**config.mk**
```make
export PLATFORM = asap7
export DESIGN_NAME = mem_inject_arbiter
export DESIGN_NICKNAME = d
export VERILOG_FILES = /design/src/rtl/mem_inject_arbiter.sv
export SDC_FILE = /design/constraint.sdc
export NUM_CORES = 1
export LEC_CHECK = 0
export BUFFER_PORTS_ARGS = -buffer_cell BUFx2_ASAP7_75t_R
export CORE_AREA = 1 1 42.6 42.8
export CORNER = BC
export CTS_BUF_LIST = BUFx2_ASAP7_75t_R
export CTS_CLUSTER_SIZE = 30
export DETAILED_ROUTE_END_ITERATION = 8
export DIE_AREA = 0 0 43.6 43.8
export HOLD_SLACK_MARGIN = 10.0
export PLACE_DENSITY = 0.51
export SYNTH_ARGS = -nofsm -noshare
export SYNTH_HDL_FRONTEND = slang
export SYNTH_SLANG_ARGS = --single-unit
```
**constraint.sdc**
```tcl
# times in ps, capacitances in fF
create_clock -name clk -period 890 [get_ports clk]
set_input_delay 44.5 -clock clk [delete_from_list [all_inputs] [get_ports clk]]
set_output_delay 44.5 -clock clk [all_outputs]
set_load 2 [all_outputs]
```
**src/rtl/mem_inject_arbiter.sv**
```systemverilog
// mem_inject_arbiter
//   Round-robin arbiter that shares one network local injection port among
//   NUM_REQ core requesters. A granted request is latched and sent as one
//   flit (narrow access, or any read) or WIDE_WIDTH/FLIT_SIZE flits (wide
//   write with SRF mode enabled). The grant is held until the last flit is
//   accepted. The requester is then acked for one cycle.
//
// Ports
//   clk, rst_n        clock; asynchronous active-low reset
//   srf_enable        SRF mode; enables multi-flit wide writes
//   req_valid/read/wide/addr/data   per-requester request (packed slices)
//   req_ack           one-cycle pulse when a requester's packet is injected
//   flit_valid/ready  handshake with the router local port
//   flit_addr/data/src/idx/read/wide/last   flit fields (zero when idle)
//   busy              arbiter is not in IDLE
module mem_inject_arbiter #(
  parameter int NUM_REQ    = 4,
  parameter int ADDR_WIDTH = 32,
  parameter int WIDE_WIDTH = 256,
  parameter int FLIT_SIZE  = 64
) (
  input  logic                          clk,
  input  logic                          rst_n,
  input  logic                          srf_enable,
  input  logic [NUM_REQ-1:0]            req_valid,
  input  logic [NUM_REQ-1:0]            req_read,
  input  logic [NUM_REQ-1:0]            req_wide,
  input  logic [NUM_REQ*ADDR_WIDTH-1:0] req_addr,
  input  logic [NUM_REQ*WIDE_WIDTH-1:0] req_data,
  output logic [NUM_REQ-1:0]            req_ack,
  output logic                          flit_valid,
  input  logic                          flit_ready,
  output logic [ADDR_WIDTH-1:0]         flit_addr,
  output logic [FLIT_SIZE-1:0]          flit_data,
  output logic [$clog2(NUM_REQ)-1:0]    flit_src,
  output logic [1:0]                    flit_idx,
  output logic                          flit_read,
  output logic                          flit_wide,
  output logic                          flit_last,
  output logic                          busy
);

  localparam int SRC_W = $clog2(NUM_REQ);
  localparam int FLITS = WIDE_WIDTH / FLIT_SIZE;
  localparam logic [1:0] LAST_WIDE = 2'(FLITS - 1);

  typedef enum logic [1:0] {IDLE, SEND, ACK} state_t;

  state_t                 state_q, state_d;
  logic [SRC_W-1:0]       rr_ptr_q;
  logic [SRC_W-1:0]       src_q;
  logic [SRC_W-1:0]       grant_idx;
  logic                   grant_found;
  logic [1:0]             idx_q;
  logic                   read_q;
  logic                   wide_q;   // wide AND srf_enable, as seen at grant
  logic                   multi_q;  // packet is a multi-flit wide write
  logic [ADDR_WIDTH-1:0]  addr_q;
  logic [WIDE_WIDTH-1:0]  data_q;
  logic                   is_last;

  assign is_last = (idx_q == (multi_q ? LAST_WIDE : 2'd0));

  // Search starts one past the last served requester, so it has lowest
  // priority next time.
  always_comb begin
    grant_found = 1'b0;
    grant_idx   = '0;
    for (int unsigned k = 1; k <= NUM_REQ; k++) begin
      if (!grant_found && req_valid[(32'(rr_ptr_q) + k) % NUM_REQ]) begin
        grant_found = 1'b1;
        grant_idx   = SRC_W'((32'(rr_ptr_q) + k) % NUM_REQ);
      end
    end
  end

  always_ff @(posedge clk or negedge rst_n) begin
    if (!rst_n) begin
      state_q  <= IDLE;
      rr_ptr_q <= SRC_W'(NUM_REQ - 1);
      src_q    <= '0;
      idx_q    <= '0;
      read_q   <= 1'b0;
      wide_q   <= 1'b0;
      multi_q  <= 1'b0;
      addr_q   <= '0;
      data_q   <= '0;
    end else begin
      state_q <= state_d;
      case (state_q)
        IDLE: begin
          if (grant_found) begin
            src_q   <= grant_idx;
            read_q  <= req_read[grant_idx];
            wide_q  <= req_wide[grant_idx] & srf_enable;
            multi_q <= req_wide[grant_idx] & ~req_read[grant_idx] & srf_enable;
            addr_q  <= req_addr[grant_idx*ADDR_WIDTH +: ADDR_WIDTH];
            data_q  <= req_data[grant_idx*WIDE_WIDTH +: WIDE_WIDTH];
            idx_q   <= '0;
          end
        end
        SEND: begin
          if (flit_ready && !is_last) idx_q <= idx_q + 2'd1;
        end
        ACK: rr_ptr_q <= src_q;
        default: ;
      endcase
    end
  end

  always_comb begin
    state_d    = state_q;
    req_ack    = '0;
    flit_valid = 1'b0;
    flit_addr  = '0;
    flit_data  = '0;
    flit_src   = '0;
    flit_idx   = '0;
    flit_read  = 1'b0;
    flit_wide  = 1'b0;
    flit_last  = 1'b0;
    busy       = (state_q != IDLE);
    case (state_q)
      IDLE: begin
        if (grant_found) state_d = SEND;
      end
      SEND: begin
        flit_valid = 1'b1;
        flit_addr  = addr_q + (ADDR_WIDTH'(idx_q) << 3);
        flit_data  = data_q[FLIT_SIZE*idx_q +: FLIT_SIZE];
        flit_src   = src_q;
        flit_idx   = idx_q;
        flit_read  = read_q;
        flit_wide  = wide_q;
        flit_last  = is_last;
        if (flit_ready && is_last) state_d = ACK;
      end
      ACK: begin
        req_ack[src_q] = 1'b1;
        state_d        = IDLE;
      end
      default: state_d = IDLE;
    endcase
  end

endmodule
```
==> results by group, run 1 <==
Logic synthesis
  – Post-synthesis register bit count: about 300
  – Main area contributors after synthesis: DFFASRHQNx1 31%, NAND2x1 19%, AOI21x1 18%
  – Mapped cell area: around 360 um2
  – Post-synthesis simple-gate area fraction: approximately 30%
  – Cells after synthesis: 2817
  – Sequential-to-total area share from yosys stat: between 30% and 40%
  – Largest family of logic cells by synthesized area: compound AO/OA/AOI/OAI gates
  – Post-synth ARST share: 100.0%
  – Top_reg_cell synth: DFFASRHQNx1
  – Complex-gate fraction of the synthesized area: 31.91%
  – Netlist cell types: 39
  – Post-synth top area cell: DFFASRHQNx1
  – Yosys warns: 1
  – XOR/XNOR Fraction of Synth Area: 0.3562%
  – Synth top area share: 31.47%
  – Adder-cell share of the synthesized area: 0.09309%
  – Syn avg cell area: 0.1279 um2

GRT
  – GRT Util Overall: a little under an eighth
  – GRT overflow: 0
  – GRT Max-Usage Layer: M2
  – Pin count of the biggest net entering global routing: 129
  – Global-route M3 utilization: 22.47%
  – First-pass GRT wire length: 26.58 mm
  – M4 GRT Util: 7.318%
  – Vias in the first global route: 37.51k
  – M2 Use GR: around 24%

Setup path
  – Critical Path AT: approximately 660 ps
  – Slowest stage delay, CP: 102 ps
  – R2R setup slack: 300 ps
  – Critical R2R Launch: state_q[1]
  – Worst reg2reg path depth: 8
  – Worst path cell trace: NAND3x2, BUFx6f, NOR2x2, BUFx6f, AOI21x1, BUFx2, BUFx2, BUFx2
  – Most frequent CP cell: BUFx2
  – Crit path buf inv count: 5
  – Crit start category: register
  – Critical path startpoint: state_q[1]
  – CP max-delay cell: NOR2x2
  – Delay-heaviest family, CP: simple AND/OR/NAND/NOR gates
  – CP Max Fanout: 128
  – Critical Path End Type: register
  – Critical Path Sink: data_q[231]
  – Reg2reg end: data_q[231]
  – Worst EP required: about 960 ps
  – WP depth: 8
  – Setup Crit Path Kind: register to register

Drt
  – DRC Markers: 0
  – 1st-iter DRT viols: 858
  – DRT antenna net count: 0
  – Vias: roughly 46k
  – Vias/cell: 6.876
  – WL/cell: about 3.1 um
  – 1st-pass router iterations: 4
  – WL final: about 21 mm

Final layout
  – Layout area overhead: 71.79%
  – # diodes: 0
  – Fin nets: 7448
  – Fraction of layout cells with a size suffix above 1: a little over 60%
  – Final Cell Area: 618.8 um2
  – # fillers: slightly below 9k
  – Final core utilization: 35.84%

STA
  – Final setup violating endpoints: 0
  – Final hold viol count: 69
  – Clk_skew: approximately 7.6 ps
  – RSZ-0062 raised after global routing: false
  – Slew @ Worst Pin: 318.0 ps
  – Final hold slack: -3.576 ps
  – Headroom to the max-slew limit: 0.6195%
  – Tmin final: 589.9 ps
  – Setup TNS: 0 ps
  – Fmax: 1695 MHz
  – Final period util: 66.28%
  – Final Max Slew Viols: 0

Worst hold path
  – Hold Path Class: input pin to register

Run
  – Max_cap viols: 0

Run status
  – Failing checks: hold timing
  – Status: finished with violations

CTS
  – Worst-Skew Late Latency: a little under 90 ps
  – Root Driver: BUFx2
  – CTS clk-pin slew, worst paths: 21 ps
  – TritonCTS clock tree: done
  – Num CTS Buffers: 60
  – Clk sink count: 299
  – Clock buffer depth: 3
  – H-tree Lvls: 2

Power and ir drop
  – Lkg Pwr: 351.7 nW
  – VDD IR-drop max: 2.771 mV
  – Total Power: about 6.4 mW
  – PwrDens: roughly 10000 nW/um2

Floorplan
  – Boundary Pins: 1277
  – Die Wd: 43.60 um
  – Starting Density: 20.86%
  – Die Span Y: 43.80 um
  – Std-Cell Rows: 154
  – Core area: 1727 um2
  – Die area: 1910 um2

Placement
  – Cell Area, Placed: 462.0 um2
  – GP Congestion: 0.6154
  – IO Port Bufs: 1276
  – Post-DP HPWL: 15.44 mm
## synth_stat cells, types with 9 or more instances
cell,instances
AO221x1,17
NOR2x1,23
DFFASRHQNx1,299
INVx1,34
AO32x1,288
BUFx4f,12
AOI21x1,543
NAND2x1,788
AO21x1,43
AND2x2,330
OA21x2,26
AO33x2,47
OR2x2,9
AND3x1,32
BUFx2,202
BUFx3,59
## tightest hold or removal path, stage by stage
cell and delay [ps]:
BUFx2 11, NAND2x1 7, AO32x1 17, AOI21x1 6, BUFx2 12
## cell type report
type / instances / area, um2 / share of cell area [%]
Inverter: 34 / 1.516 / 0.2450
Timing Repair Buffer: 3377 / 248.5 / 40.16
Clock buffer: 86 / 6.269 / 1.013
Sequential cell: 299 / 113.3 / 18.32
Clock inverter: 14 / 0.8456 / 0.1367
Tie cell: 299 / 13.08 / 2.113
Tap cell: 386 / 11.26 / 1.819
Multi-Input combinational cell: 2208 / 224.0 / 36.19
## state kept, by name, summed over array words and instances, names as in the netlist
| signal | flops |
|---|---|
| wide_q | 1 |
| multi_q | 1 |
| rr_ptr_q | 2 |
| idx_q | 2 |
| read_q | 1 |
| data_q | 256 |
| src_q | 2 |
| addr_q | 32 |
| state_q | 2 |
## per-stage QoR
step,hold slack [ps],cells,setup WS [ps]
finish,-3.576,6703,300.1
global placement,48.60,4550,434.8
detailed placement,48.85,4551,427.0
global route,-19.75,6703,331.6
floorplan,18.71,3115,566.5
CTS,-37.15,5584,388.6
## cells by family (layout without fill, tap and decap cells)
| group | after synthesis | in the layout |
|---|---|---|
| other | 1 | 299 |
| XOR/XNOR | 8 | 8 |
| adder cells (fa/ha/maj) | 2 | 2 |
| flip-flops | 299 | 299 |
| buffers and inverters | 309 | 3511 |
| AND/OR/NAND/NOR | 1217 | 1217 |
| AO/OA/AOI/OAI | 981 | 981 |
## layer usage
| metal | wire, um | vias to the layer above |
|---|---|---|
| M7 | 4 | - |
| M6 | 0 | 4 |
| M5 | 1324 | 8 |
| M4 | 3307 | 852 |
| M3 | 9389 | 3957 |
| M2 | 6604 | 24640 |
| M1 | - | 16630 |
## power breakdown
part	switching, mW	leakage (nW)	total, mW	internal (mW)
Sequential	0.226	36.3	1.17	0.939
Clock	0.221	4.23	0.351	0.131
Combinational	2.36	311	4.92	2.56
Total	2.81	352	6.44	3.63
## layout by cell type (no fill, tap or decap), drive strengths merged
cell | Yosys | layout
OA21 | 26 | 26
OR3 | 12 | 12
AO221 | 17 | 17
OR4 | 10 | 10
AOI21 | 543 | 543
OAI22 | 1 | 1
AND2 | 330 | 330
FA | 1 | 1
INV | 34 | 48
AOI211 | 2 | 2
OR5 | 3 | 3
MAJ | 1 | 1
AO211 | 1 | 1
TIEHI | 1 | 299
XOR2 | 8 | 8
NOR2 | 24 | 24
OAI21 | 6 | 6
AO32 | 288 | 288
BUF | 275 | 3463
AND3 | 33 | 33
NAND2 | 788 | 788
NAND3 | 1 | 1
OA211 | 6 | 6
AND4 | 4 | 4
OR2 | 12 | 12
AO21 | 43 | 43
AO33 | 47 | 47
DFFASRHQN | 299 | 299
AO22 | 1 | 1
## how the worst min path moves through the flow
stage	slack [ps]	startpoint	end	cells past startpoint
6_report	-4	req_data[872]	data_q[104]	5
3_5_place_dp	49	wide_q	wide_q	2
3_3_place_gp	49	wide_q	wide_q	2
5_1_grt	-20	req_data[702]	data_q[190]	5
4_1_cts	-37	req_data[438]	data_q[182]	3
2_1_floorplan	19	rst_n	rr_ptr_q[0]	0
## what timing repair did
action	CTS	global route
endpoints found under the hold margin	395	294
hold buffers	933	1119
setup buffers	0	0
No activity file was read; power rests on OpenSTA's default activity.
==> run 2, diff against run 1 <==
clock period = 555 ps   (was 890 ps; I/O delays follow)
==> run 2 against run 1 <==
The flow still finishes with violations (hold timing). Sequential power rose by 58%. Final area rose by 0.70%. Sequential share of layout area fell by 0.13 points. Critical path depth fell by 2. Critical path type is now register to output port. Largest cell class unchanged.
==> results by group, run 2 (synthesis results as in run 1) <==
Run status
  – Status: finished with violations
  – Failing checks: hold timing

Drt
  – 1st-iter DRT viols: 963
  – Vias/cell: 6.847
  – DRT antenna net count: 0
  – 1st-pass router iterations: 4
  – WL final: just over 20 mm
  – DRC Markers: 0
  – Vias: 46.20k
  – WL/cell: 3.051 um

CTS
  – H-tree Lvls: 2
  – CTS clk-pin slew, worst paths: 19 ps
  – Postcts setup bufs: 0
  – TritonCTS clock tree: done
  – Num CTS Buffers: 59
  – Worst-Skew Late Latency: 85 ps
  – Clock buffer depth: 3
  – CTS Hold Bufs: 937
  – Clk sink count: between 200 and 300
  – Root Driver: BUFx2

Final layout
  – Top flop regs: data_q x256, addr_q x32
  – Layout area overhead: 72.99%
  – Fin nets: roughly 7.5k
  – Final Cell Area: 623.1 um2
  – Fraction of layout cells with a size suffix above 1: 62.35%
  – Multi-input logic area: 224.0 um2
  – Commonest non-fill, non-tap cell in the layout: BUFx2
  – Largest register FFs: 256
  – Most frequent cells in the layout: 3424 x BUFx2, 788 x NAND2x1, 543 x AOI21x1
  – # diodes: 0
  – # fillers: 8671
  – Most flops, register: data_q
  – Final core utilization: 36.09%
  – Reg area: roughly 110 um2

Setup path
  – Critical R2R Launch: state_q[0]
  – Setup Crit Path Kind: register to output port
  – R2R setup slack: 128 ps
  – Reg2reg end: data_q[193]
  – Worst reg2reg path depth: 9
  – Critical Path End Type: output port
  – Critical Path AT: 405 ps
  – Crit start category: register
  – CP Max Fanout: 45
  – Worst EP required: approximately 530 ps

Power and ir drop
  – Seq pwr share: 17.9%
  – Sw Share: between 40% and 50%
  – Total Power: 10.32 mW
  – VDD IR-drop max: 4.528 mV
  – Lkg Pwr: approximately 360 nW
  – PwrDens: 16560 nW/um2
  – Psw: 4.508 mW
  – Clock power frac: between 5 and 6%
  – Internal power: slightly below 6 mW
  – Logic pwr share: 76.7%

Floorplan
  – Starting Density: 20.86%
  – Core area: 1727 um2
  – Die Wd: approximately 44 um
  – Die area: 1910 um2
  – Boundary Pins: 1277
  – Std-Cell Rows: 154
  – Die Span Y: 43.80 um

STA
  – Final hold slack: -22.52 ps
  – Headroom to the max-slew limit: around 16%
  – Final period util: 77.89%
  – RSZ-0062 raised after global routing: false
  – Final Max Slew Viols: 0
  – Final setup violating endpoints: 0
  – Tmin final: around 430 ps
  – Setup TNS: 0 ps
  – Fmax: between 2000 and 2500 MHz
  – Final hold viol count: 142
  – Clk_skew: 5.723 ps
  – Slew @ Worst Pin: ~270 ps

GRT
  – Pin count of the biggest net entering global routing: between 100 and 150
  – GRT overflow: 0
  – Vias in the first global route: 37.69k
  – GRT Util Overall: a little under an eighth
  – First-pass GRT wire length: 26.59 mm

Placement
  – Cell Area, Placed: 465.3 um2
  – GP Congestion: a little over 0.6
  – IO Port Bufs: 1276
  – Post-DP HPWL: ~16 mm

Run
  – Max_cap viols: 0

Worst hold path
  – Hold Path Class: input pin to register
  – Worst Hold Path EP: data_q[142]
  – Hold path depth: 4
  – Hold path start: req_data[398]
==> run 2: changes by cell type in the layout (fill, tap and decap cells not counted), sizes merged <==
| cell | previous run | this run |
|---|---|---|
| BUF | 3463 | 3511 |
| INV | 48 | 45 |
==> run 2: metal layers <==
layer,GRT usage [%],wire length [um]
M5,5.172,1396
M3,22.13,9329
M4,7.370,3404
M6,0,3
M7,0,0
M2,24.26,6456
==> run 2: critical path, stage by stage (launching register included) <==
cell	delay, ps
DFFASRHQNx1	47
BUFx6f	30
INVx3	59
BUFx3	48
NAND2x1	9
AO33x2	33
BUFx2	19
==> run 2: metrics by stage <==
stage,worst slack (ps),std cells
after floorplan,248.2,3115
after global placement,197.1,4586
final,122.7,6748
after detailed placement,195.5,4586
after CTS,114.9,5620
after global routing,89.53,6748
==> run 2: power by group through the flow <==
stage	Combinational, mW	Clock [mW]	Sequential, mW
4_1_cts	6.25	0.556	1.85
3_5_place_dp	5.30	0	1.87
2_1_floorplan	4.12	0	1.78
6_report	7.91	0.554	1.85
5_1_grt	8.20	0.594	1.87
3_3_place_gp	5.28	0	1.87
==> run 2: area by class of cell <==
cell class | count | share of cell area (%)
well taps | 386 | 1.806
clock buffers | 86 | 1.006
multi-input cells | 2208 | 35.94
tie cells | 299 | 2.099
clock inverters | 11 | 0.1076
flip-flops and latches | 299 | 18.19
inverters | 34 | 0.2433
repair buffers | 3425 | 40.60
==> run 2: how the worst max path moves through the flow <==
stage | startpoint | to | slack (ps)
finish | idx_q[0] | flit_data[51] | 123
global route | idx_q[0] | flit_data[51] | 90
CTS | idx_q[1] | flit_addr[29] | 115
detailed placement | req_valid[1] | data_q[193] | 196
global placement | req_valid[1] | data_q[193] | 197
floorplan | idx_q[0] | flit_addr[29] | 248
